===== src/rtl/gray_pkg.sv =====
`default_nettype none
// +---------------------------------------------------------------------------+
// | gray_pkg : shared Gray-code constants and reference decode  | rev 1.0     |
// +---------------------------------------------------------------------------+
package gray_pkg;

  localparam int GRAY_WIDTH_DEF     = 4;
  localparam int GRAY_ERR_CNT_W_DEF = 8;
  localparam int GRAY_WIDTH_MAX     = 16;

  // Zero-extended inputs decode correctly for any width up to the maximum.
  function automatic logic [GRAY_WIDTH_MAX-1:0] gray2bin(input logic [GRAY_WIDTH_MAX-1:0] g);
    logic [GRAY_WIDTH_MAX-1:0] b;
    b = '0;
    for (int i = 0; i < GRAY_WIDTH_MAX; i++) begin
      b[i] = ^(g >> i);
    end
    return b;
  endfunction

endpackage
`default_nettype wire


===== src/rtl/gray_to_bin_comb.sv =====
`default_nettype none
// +---------------------------------------------------------------------------+
// | gray_to_bin_comb : combinational Gray-to-binary XOR decoder | rev 1.0     |
// +---------------------------------------------------------------------------+
module gray_to_bin_comb
  import gray_pkg::*;
#(
  parameter int WIDTH = GRAY_WIDTH_DEF
) (
  input  logic [WIDTH-1:0] gray,
  output logic [WIDTH-1:0] bin
);

  // Each binary bit is the parity of all Gray bits at and above it.
  for (genvar i = 0; i < WIDTH; i++) begin : g_xor
    assign bin[i] = ^gray[WIDTH-1:i];
  end

endmodule
`default_nettype wire


===== src/rtl/gray_to_bin_tracker.sv =====
`default_nettype none
// +---------------------------------------------------------------------------+
// | gray_to_bin_tracker : 2-stage Gray decoder with +0/+1 step checker        |
// | option macro GRAY_STEP_CHECK_EN enables the checker          | rev 1.0    |
// +---------------------------------------------------------------------------+
module gray_to_bin_tracker
  import gray_pkg::*;
#(
  parameter int WIDTH     = GRAY_WIDTH_DEF,
  parameter int ERR_CNT_W = GRAY_ERR_CNT_W_DEF
) (
  input  logic                 clk,
  input  logic                 rst,
  input  logic [WIDTH-1:0]     gray_in,
  input  logic                 gray_valid,
  output logic [WIDTH-1:0]     bin_out,
  output logic                 bin_valid,
  output logic                 step_err,
  output logic [ERR_CNT_W-1:0] err_count,
  output logic                 primed
);

  logic [WIDTH-1:0] g_q;
  logic             v1;
  logic [WIDTH-1:0] dec;

  always_ff @(posedge clk) begin
    if (rst) begin
      g_q <= '0;
      v1  <= 1'b0;
    end else begin
      v1 <= gray_valid;
      if (gray_valid) g_q <= gray_in;
    end
  end

  gray_to_bin_comb #(.WIDTH(WIDTH)) u_dec (
    .gray (g_q),
    .bin  (dec)
  );

  always_ff @(posedge clk) begin
    if (rst) begin
      bin_out   <= '0;
      bin_valid <= 1'b0;
    end else begin
      bin_valid <= v1;
      if (v1) bin_out <= dec;
    end
  end

`ifdef GRAY_STEP_CHECK_EN
  logic [WIDTH-1:0] prev_bin;
  logic [WIDTH-1:0] delta;
  logic             bad_step;

  // Modular difference makes the all-ones to zero wrap a legal +1.
  assign delta    = dec - prev_bin;
  assign bad_step = v1 && primed && (delta > WIDTH'(1));

  always_ff @(posedge clk) begin
    if (rst) begin
      prev_bin  <= '0;
      primed    <= 1'b0;
      step_err  <= 1'b0;
      err_count <= '0;
    end else begin
      step_err <= bad_step;
      if (v1) begin
        prev_bin <= dec;
        primed   <= 1'b1;
      end
      if (bad_step && (err_count != {ERR_CNT_W{1'b1}})) begin
        err_count <= err_count + ERR_CNT_W'(1);
      end
    end
  end
`else
  assign step_err  = 1'b0;
  assign err_count = '0;
  assign primed    = 1'b0;
`endif

endmodule
`default_nettype wire

===== config.mk =====
export PLATFORM = ihp-sg13g2
export DESIGN_NAME = gray_to_bin_tracker
export DESIGN_NICKNAME = d
export VERILOG_FILES = /design/src/rtl/gray_pkg.sv /design/src/rtl/gray_to_bin_comb.sv /design/src/rtl/gray_to_bin_tracker.sv
export SDC_FILE = /design/constraint.sdc
export NUM_CORES = 1
export LEC_CHECK = 0
export ABC_AREA = 1
export BUFFER_PORTS_ARGS = -buffer_cell sg13g2_buf_2
export CAP_MARGIN = 20
export CORE_ASPECT_RATIO = 1.2
export CORE_MARGIN = 20
export CORE_UTILIZATION = 25
export CTS_BUF_LIST = sg13g2_buf_8
export CTS_CLUSTER_DIAMETER = 150
export CTS_CLUSTER_SIZE = 4
export DETAILED_ROUTE_END_ITERATION = 7
export PLACE_DENSITY = 0.43
export SLEW_MARGIN = 25
export SYNTH_ARGS = -nofsm -noshare
export SYNTH_HDL_FRONTEND = slang
export SYNTH_HIERARCHICAL = 1
export SYNTH_SLANG_ARGS = --single-unit

===== constraint.sdc =====
create_clock -name clk -period 0.8 [get_ports clk]
set_input_delay 0.16 -clock clk [delete_from_list [all_inputs] [get_ports clk]]
set_output_delay 0.16 -clock clk [all_outputs]
set_load 0.01 [all_outputs]

===== ihp-sg13g2_excerpts/config.mk =====
# Excerpt of ihp-sg13g2/config.mk
# A value set with ?= is a default, which the design's own settings replace.
export DONT_USE_CELLS += \
sg13g2_lgcp_1 \
sg13g2_sighold \
sg13g2_slgcp_1 \
sg13g2_dfrbp_2
export IO_PLACER_V ?= Metal2
export IO_PLACER_H ?= Metal3
export CORE_MARGIN ?= 17.5
export PLACE_DENSITY ?= 0.65
export MIN_ROUTING_LAYER    ?= Metal2
export MAX_ROUTING_LAYER    ?= Metal5

===== ihp-sg13g2_excerpts/tech.lef =====
# Excerpt of ihp-sg13g2/lef/sg13g2_tech.lef
LAYER Metal1
  TYPE ROUTING ;
  DIRECTION HORIZONTAL ;
  PITCH 0.42 ;
  WIDTH 0.16 ;
END Metal1
LAYER Metal2
  TYPE ROUTING ;
  DIRECTION VERTICAL ;
  PITCH 0.48 ;
  WIDTH 0.20 ;
END Metal2
LAYER Metal3
  TYPE ROUTING ;
  DIRECTION HORIZONTAL ;
  PITCH 0.42 ;
  WIDTH 0.20 ;
END Metal3
LAYER Metal4
  TYPE ROUTING ;
  DIRECTION VERTICAL ;
  PITCH 0.48 ;
  WIDTH 0.20 ;
END Metal4
LAYER Metal5
  TYPE ROUTING ;
  DIRECTION HORIZONTAL ;
  PITCH 0.42 ;
  WIDTH 0.20 ;
END Metal5
# Excerpt of ihp-sg13g2/lef/sg13g2_stdcell.lef
SITE CoreSite
  CLASS CORE ;
  SIZE 0.48 BY 3.78 ;
END CoreSite

===== ihp-sg13g2_excerpts/setRC.tcl =====
# Excerpt of ihp-sg13g2/setRC.tcl
# Resistance in kohm and capacitance in pF, per um of wire. Final timing uses extracted values instead.
set_layer_rc -layer Metal2 -resistance 2.53519E-03 -capacitance 1.69121E-04
set_layer_rc -layer Metal3 -resistance 1.54329E-03 -capacitance 1.82832E-04
set_layer_rc -layer Metal4 -resistance 6.31424E-04 -capacitance 1.66454E-04
set_layer_rc -layer Metal5 -resistance 6.84051E-04 -capacitance 8.57431E-05
set_wire_rc -signal -resistance 2.07259E-03 -capacitance 1.73072E-04
set_wire_rc -clock -resistance 2.48603E-03 -capacitance 1.44812E-04

===== ihp-sg13g2_excerpts/cells.lib =====
/* Parts of the Liberty data used for synthesis and timing (excerpt, values as in the source).
   Cells: for some kinds of gate, the type with the most instances after synthesis of run 1. Some
   cells of the worst setup path after synthesis of run 1 are included. Some of that path's arcs
   have their delay table, in full. Everything else is left out. */
/* ihp-sg13g2/lib/sg13g2_stdcell_typ_1p20V_25C.lib */
library (sg13g2_stdcell_typ_1p20V_25C) {
  delay_model : table_lookup;
  capacitive_load_unit (1,pf);
  leakage_power_unit : "1pW";
  time_unit : "1ns";
  voltage_unit : "1V";
  nom_temperature : 25;
  nom_voltage : 1.2;
  operating_conditions (sg13g2_stdcell_typ_1p20V_25C) {
    process : 1;
    temperature : 25;
    voltage : 1.2;
  }
  lu_table_template (TIMING_DELAY_7x7ds1) {
    variable_1 : input_net_transition;
    variable_2 : total_output_net_capacitance;
  }
  cell (sg13g2_buf_1) {
    area : 7.2576;
    cell_leakage_power : 110.317;
    pin (X) {
      direction : "output";
      function : "A";
      max_capacitance : 0.3;
    }
    pin (A) {
      direction : "input";
      capacitance : 0.00226339;
    }
  }
  cell (sg13g2_dfrbpq_1) {
    area : 48.9888;
    pin (Q) {
      direction : "output";
      function : "IQ";
      max_capacitance : 0.3;
      timing () {
        related_pin : "CLK";
        timing_sense : non_unate;
        timing_type : rising_edge;
        cell_rise (TIMING_DELAY_7x7ds1) {
          index_1 ("0.0186, 0.0966, 0.174, 0.3294, 0.6408, 1.263, 2.5074");
          index_2 ("0.001, 0.0234, 0.039, 0.0648, 0.108, 0.18, 0.3");
          values ( \
            "0.156312, 0.221556, 0.264872, 0.336742, 0.456284, 0.655461, 0.98727", \
            "0.193883, 0.259702, 0.303134, 0.374646, 0.494267, 0.693571, 1.02603", \
            "0.219552, 0.28525, 0.328671, 0.400172, 0.519756, 0.718981, 1.05283", \
            "0.258003, 0.323679, 0.367198, 0.438686, 0.558207, 0.75734, 1.0894", \
            "0.313349, 0.378983, 0.422406, 0.494019, 0.613563, 0.812697, 1.14462", \
            "0.389671, 0.455303, 0.498808, 0.570266, 0.689911, 0.889149, 1.22102", \
            "0.492522, 0.55849, 0.601935, 0.673454, 0.793027, 0.992345, 1.32417" \
          );
        }
      }
    }
    pin (CLK) {
      direction : "input";
      capacitance : 0.00276968;
    }
    pin (D) {
      direction : "input";
      capacitance : 0.00141962;
    }
    pin (RESET_B) {
      direction : "input";
      capacitance : 0.00508666;
    }
    ff (IQ,IQN) {
      clear : "RESET_B'";
      clocked_on : "CLK";
      next_state : "D";
    }
  }
  cell (sg13g2_inv_1) {
    area : 5.4432;
    cell_leakage_power : 63.0032;
    pin (Y) {
      direction : "output";
      function : "!(A)";
      max_capacitance : 0.3;
    }
    pin (A) {
      direction : "input";
      capacitance : 0.00286745;
    }
  }
  cell (sg13g2_inv_4) {
    area : 10.8864;
    pin (Y) {
      direction : "output";
      function : "!(A)";
      max_capacitance : 1.2;
      timing () {
        related_pin : "A";
        timing_sense : negative_unate;
        timing_type : combinational;
        cell_fall (TIMING_DELAY_7x7ds1) {
          index_1 ("0.0186, 0.0966, 0.174, 0.3294, 0.6408, 1.263, 2.5074");
          index_2 ("0.001, 0.0936, 0.156, 0.2592, 0.432, 0.72, 1.2");
          values ( \
            "0.0162646, 0.0721143, 0.106943, 0.164463, 0.260761, 0.421334, 0.688736", \
            "0.0319803, 0.117677, 0.155566, 0.214491, 0.310953, 0.471342, 0.73874", \
            "0.0399339, 0.151627, 0.196367, 0.260684, 0.359729, 0.520436, 0.787565", \
            "0.0498548, 0.202455, 0.260076, 0.338028, 0.4494, 0.616963, 0.884761", \
            "0.0632911, 0.277363, 0.355427, 0.458509, 0.59727, 0.791468, 1.07765", \
            "0.0809626, 0.381209, 0.492814, 0.63427, 0.822692, 1.06998, 1.41155", \
            "0.10351, 0.516585, 0.67809, 0.883321, 1.14304, 1.48649, 1.93155" \
          );
        }
      }
    }
    pin (A) {
      direction : "input";
      capacitance : 0.0112211;
    }
  }
  cell (sg13g2_nand2_1) {
    area : 7.2576;
    cell_leakage_power : 81.2456;
    pin (Y) {
      direction : "output";
      function : "!(A*B)";
      max_capacitance : 0.3;
      timing () {
        related_pin : "B";
        timing_sense : negative_unate;
        timing_type : combinational;
        cell_rise (TIMING_DELAY_7x7ds1) {
          index_1 ("0.0186, 0.0966, 0.174, 0.3294, 0.6408, 1.263, 2.5074");
          index_2 ("0.001, 0.0234, 0.039, 0.0648, 0.108, 0.18, 0.3");
          values ( \
            "0.0264791, 0.090237, 0.133536, 0.204924, 0.324401, 0.523744, 0.855106", \
            "0.0522366, 0.133473, 0.178013, 0.249646, 0.36911, 0.568743, 0.899858", \
            "0.0659379, 0.1681, 0.217453, 0.29175, 0.411651, 0.610547, 0.942475", \
            "0.0840519, 0.222351, 0.284003, 0.369849, 0.497313, 0.699015, 1.03054", \
            "0.106256, 0.301444, 0.384298, 0.495999, 0.649235, 0.869541, 1.20945", \
            "0.131124, 0.403961, 0.522651, 0.673976, 0.877915, 1.15026, 1.53505", \
            "0.154918, 0.530652, 0.699457, 0.919187, 1.20134, 1.57142, 2.06205" \
          );
        }
      }
    }
    pin (A) {
      direction : "input";
      capacitance : 0.00288593;
    }
    pin (B) {
      direction : "input";
      capacitance : 0.00297812;
    }
  }
}

==> The excerpt's cells in the synthesized netlist of run 1 <==
{ "synth_cells_by_type": {"columns": ["cell", "n", "area_um2"], "rows": [
  ["nand2_1", 19, 137.9],
  ["inv_1", 19, 103.4],
  ["buf_1", 11, 79.8],
  ["dfrbpq_1", 10, 489.9],
  ["inv_4", 3, 32.7],
  ["other types (7)", 30, 333.8],
  ["total", 92, 1177.5]
]} }

==> Worst setup path after synthesis of run 1, arc by arc <==
OpenSTA, ideal clock, no wires.
{ "synth_launch": {"path_kind": "reg2reg", "launch_clk_at_ns": 0.0000} }
{ "synth_arcs": {"columns": ["cell", "pins", "edges", "input_slew_ns", "output_load_pF", "cell_delay_ns"], "rows": [
  ["dfrbpq_1", "CLK to Q", "rise to rise", 0.0000, 0.0226, 0.2101],
  ["inv_4", "A to Y", "rise to fall", 0.1000, 0.0055, 0.0365],
  ["nand2_2", "B to Y", "fall to rise", 0.0240, 0.0115, 0.0417],
  ["nand2_2", "A to Y", "rise to fall", 0.0375, 0.0112, 0.0563],
  ["nand2_2", "A to Y", "fall to rise", 0.0482, 0.0058, 0.0354],
  ["nand3_1", "A to Y", "rise to fall", 0.0316, 0.0029, 0.0597],
  ["nand2_1", "B to Y", "fall to rise", 0.0522, 0.0029, 0.0437],
  ["inv_1", "A to Y", "rise to fall", 0.0321, 0.0028, 0.0280],
  ["nand2_1", "A to Y", "fall to rise", 0.0182, 0.0029, 0.0281],
  ["nand2_1", "A to Y", "rise to fall", 0.0434, 0.0055, 0.0575],
  ["nor2b_2", "A to Y", "fall to rise", 0.0477, 0.0014, 0.0397]
]} }
{ "synth_path_end": {"arrival_ns": 0.6366, "required_time_ns": 0.6811, "setup_slack_ns": 0.0444} }

==> summary.txt, run 1 <==
Cells and area
  • Final net count: 124
  • Filler Cells Inserted: roughly 310
  • Syn-to-layout area delta: 22.3%
  • Layout Utilization: 32.1%
  • Finished layout cell area: 1440 µm²
  • Post-Layout Cell Count: ~120
  • FF/Latch Area: roughly 500 µm²
  • Ant. Diodes: 0
  • Share of post-route cells with drive strength above 1: between 40 and 50%
  • Area of the multi-input gates: about 440 µm²

STA
  • Count of final setup violators: 0
  • Max-fanout violation count: 0
  • Worst hold margin: between 0.15 and 0.2 ns
  • Setup Total Neg Slack: 0 ns
  • RSZ-0062 raised after global routing: true
  • Final Hold Viols: 0
  • Max Clk Rate: 1300 MHz
  • Rel. slew slack: between 90% and 100%
  • Final period utilization: a little over nine tenths
  • Final max-slew violation count: 0
  • Worst Skew: around 0.0015 ns
  • Slew @ Worst Pin: slightly below 0.2 ns
  • Fin crit period: slightly below 0.8 ns

GRT
  • Pin count of the biggest net entering global routing: 9
  • Total GRT Usage: under 10%
  • Vias in the first global route: approximately 480
  • First-pass GRT wire length: a little under 3000 µm
  • Antenna violations before repair: 0
  • Total gr overflow: 0

Synthesis
  • Syn avg cell area: ~13 µm²
  • Cell variety after synth: 12
  • Syn Std Cell Area: roughly 1200 µm²
  • FF+latch count, synth: 10
  • Mapped Cells: 92
  • Sequential share of the synthesized area: between 40% and 50%
  • Yosys warnings: 4

Setup path
  • CP Capture Type: flip-flop
  • Startpoint Class: flip-flop
  • Worst setup path class: reg2reg
  • CP max FO: 4
  • Critical Path RT: 0.81 ns
  • Worst Path Arrival: roughly 0.78 ns

Floorplanning
  • Core ar.: 4480 µm²
  • Initial Utilization: between 20% and 30%
  • Rows: 19
  • IO Count: 22
  • Tap Cells: 0
  • Die width: around 100 µm
  • Die area: between 10,000 and 15,000 µm²
  • Die height: roughly 120 µm

Detailed routing
  • Drt pass-1 iters: 2
  • Final ANT Viol Nets: 0
  • Routed length per instance: 15.7 µm
  • Residual DRC: 0
  • DR iter-0 viols: 39
  • Vias per cell: a little under 4
  • Final WL: 1800 µm
  • Via count: roughly 450

Clock tree
  • Clock Tree Buf Depth: 2
  • CTS sink count: 10
  • TritonCTS Buffers: 3
  • Worst-skew pair later-pin latency: 0.13 ns
  • Clock Pin Slew Worst Setup and Hold Paths: roughly 0.03 ns
  • H-tree Lvls: 1
  • CTS tree: done
  • CTS Root Cell: buf_8

Outcome
  • Outcome: completed

Placement
  • RePlAce Congestion: ~0.50
  • Area after DPL: about 1300 µm²
  • Post-Place Cells: 111
  • Port Buffers: 11
  • Post-DP HPWL: 1470 µm

Run
  • Max-Cap Viols: 0

Power
  • Pwr Density: 908 nW/µm²
  • Peak VDD IR: between 4 and 5 mV
  • Leakage power figure: 195 nW

Min path
  • Hold Path Class: in2reg
-- area by class of cell --
cell class / instances / share of cell area (%)
clock buffers: 3 / 4.91
inverters: 24 / 12.2
multi-input cells: 45 / 30.5
flip-flops and latches: 10 / 34.4
tie cells: 20 / 10.1
repair buffers: 13 / 7.93
-- registers in the layout (all words and copies together), names as in the netlist --
name	cells
bin_out	4
bin_valid	1
g_q	4
v1	1
-- stage by stage --
stage,worst slack (ns),total power [mW]
floorplan,0.0444,0.860
CTS,0.0105,1.31
finish,0.0283,1.31
global route,-0.0354,1.36
detailed placement,-0.0179,0.893
global placement,0.0137,0.890
-- timing repair --
item	CTS	global route
setup endpoints to repair	1	2
resized for setup	2	8
setup buffers	0	2
cloned	0	0
hold buffers	0	0
pin swaps	0	1
-- cell usage after synthesis, drive strengths merged --
cell	instances	area [µm²]
nand2	31	269
inv	24	172
buf	11	79.8
dfrbpq	10	490
nor2b	8	102
nand3	4	36.3
nor2	2	14.5
tiehi	1	7.26
tielo	1	7.26
-- path summary, 6_finish.rpt --
kind	from	to	slack, ns	cells after the start
worst min register to register	bin_out[3]	bin_out[3]	0.35	3
worst max-delay path	g_q[3]	bin_out[0]	0.03	10
worst max register to register	g_q[3]	bin_out[0]	0.03	10
worst min-delay path	rst	v1	0.19	2
-- layer usage --
layer	vias up	routed length, µm	GRT usage, %	part of all wire, %
Metal1	284	-	-	-
Metal2	163	1080	6.61	60
Metal3	2	714	3.54	40
Metal4	0	9	0	0.50
Metal5	-	0	0	0
-- worst max-delay path, stage by stage, from the launching register on --
cell and delay, ns:
dfrbpq_2 0.21, inv_4 0.03, nand2_2 0.04, nand2_2 0.07, nand2_2 0.04, nand3_1 0.06, nand2_1 0.06, inv_2 0.03
nand2_2 0.03, nand2_2 0.05, nor2b_2 0.04
-- logic make-up after synthesis --
logic type | synth area share [%]
AND/OR/NAND/NOR | 35.7
other | 1.23
flip-flops | 41.6
buffers and inverters | 21.4
-- placed cells by master, fill, tap and decap left out, types with 3 or more instances in the layout --
cell type / instances
buf_8: 3
buf_2: 11
dfrbpq_1: 7
tielo: 10
inv_4: 3
nor2b_2: 8
tiehi: 10
dfrbpq_2: 3
nand3_1: 4
inv_1: 17
nand2_1: 14
nand2_2: 17
-- power breakdown --
| part | switching [mW] | total [mW] | internal [mW] |
|---|---|---|---|
| Sequential | 0.0174 | 0.733 | 0.716 |
| Clock | 0.130 | 0.406 | 0.276 |
| Combinational | 0.0900 | 0.168 | 0.0784 |
| Total | 0.238 | 1.31 | 1.07 |
(Power assumes the default switching activity.)
==> run 2: changes to the inputs <==
CORE_AREA = 20 20 83 86   (was unset)
CORE_ASPECT_RATIO = unset   (was 1.2)
CORE_MARGIN = unset   (was 20)
CORE_UTILIZATION = unset   (was 25)
DIE_AREA = 0 0 103 106   (was unset)
PLACE_DENSITY = 0.5   (was 0.43)
==> run 2 against run 1 <==
  * Design area fell by 1.1%
  * Die area is 7.7% lower
  * Highest routed layer unchanged
  * Wire length decreased by 2.4%
  * Worst setup slack got worse by 0.0049 ns
==> summary.txt, run 2 (synthesis results as in run 1) <==
Outcome
  • Outcome: completed (unchanged)

Clock tree
  • Clock Tree Buf Depth: 2 (unchanged)
  • H-tree Lvls: 1 (unchanged)
  • Clock Pin Slew Worst Setup and Hold Paths: 0.02 ns (was 0.03 ns)
  • Cts hold-fix bufs: 0 (unchanged)
  • TritonCTS Buffers: 3 (unchanged)
  • Worst-skew pair later-pin latency: 0.12 ns (was 0.13 ns)
  • CTS tree: done (unchanged)
  • CTS Root Cell: buf_8 (unchanged)
  • CTS sink count: 10 (unchanged)

GRT
  • Metal4 Resource Use GR: 0% (unchanged)
  • Antenna violations before repair: 0 (unchanged)
  • GR peak layer: Metal2 (unchanged)
  • Total gr overflow: 0 (unchanged)
  • Vias in the first global route: 510 (was 477)
  • Total GRT Usage: 2.53% (was 2.41%)
  • Metal2 usage: 6.39% (was 6.61%)
  • Grt Metal3 use: 4.08% (was 3.54%)
  • First-pass GRT wire length: 2940 µm (was 2910 µm)
  • Pin count of the biggest net entering global routing: 9 (unchanged)

Min path
  • Hold Path Class: in2reg (unchanged)
  • Hold_sp: rst (unchanged)

STA
  • Final period utilization: 97.1% (was 96.5%)
  • RSZ-0062 raised after global routing: true (unchanged)
  • Final max-slew violation count: 0 (unchanged)
  • Slew @ Worst Pin: 0.176 ns (was 0.195 ns)
  • Rel. slew slack: 93.0% (was 92.2%)
  • Max-fanout violation count: 0 (unchanged)
  • Count of final setup violators: 0 (unchanged)
  • Final Hold Viols: 0 (unchanged)
  • Max Clk Rate: 1290 MHz (was 1300 MHz)
  • Worst Skew: 0.000367 ns (was 0.00153 ns)
  • Fin crit period: 0.777 ns (was 0.772 ns)
  • Final setup slack of the worst path: 0.0235 ns (was 0.0283 ns)

Floorplanning
  • Die area: 10,900 µm² (was 11,800 µm²)
  • Die width: 103 µm (about the same)
  • Die height: 106 µm (was 115 µm)
  • Core ar.: 3770 µm² (was 4480 µm²)
  • Tap Cells: 0 (unchanged)
  • IO Count: 22 (unchanged)
  • Rows: 16 (was 19)
  • Initial Utilization: 31.2% (was 26.3%)

Cells and area
  • Syn-to-layout area delta: 21.0% (was 22.3%)
  • Share of post-route cells with drive strength above 1: 39.5% (was 42.6%)
  • Most common cell after layout, fill and taps aside: inv_1
  • Most frequent cells in the layout: 19 x inv_1, 16 x nand2_2, 15 x nand2_1, 11 x buf_2 (was 17 x inv_1, 17 x nand2_2, 14 x nand2_1, 11 x buf_2)
  • Final net count: 123 (was 124)
  • Layout Utilization: 37.7% (was 32.1%)
  • Filler Cells Inserted: 258 (was 313)
  • Biggest regs: bin_out (4), g_q (4) (unchanged)
  • Post-Layout Cell Count: 114 (was 115)
  • Ant. Diodes: 0 (unchanged)

Power
  • Switching share of power: 17.5% (was 18.2%)
  • Psw: 0.226 mW (was 0.238 mW)
  • Leakage power figure: 152 nW (was 195 nW)
  • Sequential Power Share: 56.6% (was 56.1%)
  • Total power: 1.29 mW (was 1.31 mW)
  • Peak VDD IR: 7.35 mV (was 4.50 mV)
  • Internal: 1.07 mW (about the same)
  • Clk pwr share: 30.7% (was 31.1%)
  • Pwr Density: 908 nW/µm² (about the same)
  • Logic pwr share: 12.7% (was 12.9%)

Setup path
  • Critical Path RT: 0.81 ns (about the same)
  • Worst setup path class: reg2reg (unchanged)
  • R2r setup slk: 0.02 ns (was 0.03 ns)
  • CP max FO: 4 (unchanged)
  • Worst setup path end: bin_out[0] (unchanged)
  • Worst Setup SP: g_q[3] (unchanged)
  • Worst Path Arrival: 0.78 ns (about the same)
  • CP Capture Type: flip-flop (unchanged)
  • Worst reg2reg startpoint: g_q[3] (unchanged)
  • R2r endpoint: bin_out[0] (unchanged)
  • Startpoint Class: flip-flop (unchanged)
  • R2R cell count: 10 (unchanged)

Placement
  • RePlAce Congestion: 0.507 (was 0.500)
  • Post-Place Cells: 110 (was 111)
  • Port Buffers: 11 (unchanged)
  • Post-DP HPWL: 1460 µm (was 1470 µm)
  • Placement Setup Slack: -0.0256 ns (was -0.0179 ns)

Detailed routing
  • Routed length per instance: 15.4 µm (was 15.7 µm)
  • Residual DRC: 0 (unchanged)
  • DR iter-0 viols: 26 (was 39)
  • Via count: 461 (was 449)
  • Final ANT Viol Nets: 0 (unchanged)
  • Drt pass-1 iters: 4 (was 2)
  • Vias per cell: 4.04 (was 3.90)
  • Final WL: 1760 µm (was 1800 µm)

Run
  • Max-Cap Viols: 0 (unchanged)
## run 2: cell types whose count changed in the layout (fill, tap and decap cells not counted)
cell      before  now
dfrbpq_2       3    2
nand2_1       14   15
buf_1          2    1
nand2_2       17   16
inv_2          2    0
inv_1         17   19
dfrbpq_1       7    8
## run 2: critical path: stages, from the launching register on
cell and delay, ns:
dfrbpq_2 0.21, inv_4 0.03, nand2_2 0.04, nand2_2 0.07
nand2_2 0.04, nand3_1 0.07, nand2_1 0.04, inv_1 0.04
nand2_2 0.03, nand2_2 0.05, nor2b_2 0.04
## run 2: what timing repair did
action	in CTS	in global routing
gates cloned	0	0
resized for setup	2	4
pin swaps	0	3
setup buffers	0	1
endpoints found under the setup margin	1	2
## run 2: per-layer routing
| metal | vias to the layer above | wire [µm] |
|---|---|---|
| Metal5 | - | 0 |
| Metal4 | 0 | 15 |
| Metal1 | 280 | - |
| Metal3 | 4 | 834 |
| Metal2 | 177 | 908 |
## run 2: through the flow
step           hold WS [ns]  area [µm²]  setup TNS (ns)
3_3_place_gp          0.314        1330         -0.0190
4_1_cts               0.180        1400               0
5_1_grt               0.185        1420         -0.0651
6_report              0.186        1420               0
2_1_floorplan         0.216        1310               0
3_5_place_dp          0.313        1330         -0.0256
## run 2: worst min path at each step
stage	to	slack [ns]	depth (start not counted)
finish	bin_valid	0.19	2
global route	bin_valid	0.18	2
floorplan	bin_valid	0.22	1
CTS	bin_valid	0.18	2
global placement	v1	0.31	2
detailed placement	bin_valid	0.31	2
## run 2: final cells by class
class                           count  area [µm²]  share of cell area [%]
Timing Repair Buffer               12         107                    7.52
Sequential cell                    10         494                    34.6
Clock buffer                        3        70.8                    4.97
Tie cell                           20         145                    10.2
Multi-Input combinational cell     45         435                    30.6
Inverter                           24         172                    12.1
## run 2: power by group through the flow
stage               logic [mW]  clock network [mW]  registers [mW]
global placement         0.155                   0           0.734
CTS                      0.156               0.414           0.732
floorplan                0.125                   0           0.735
detailed placement       0.155                   0           0.735
finish                   0.164               0.397           0.732
global route             0.188               0.433           0.735
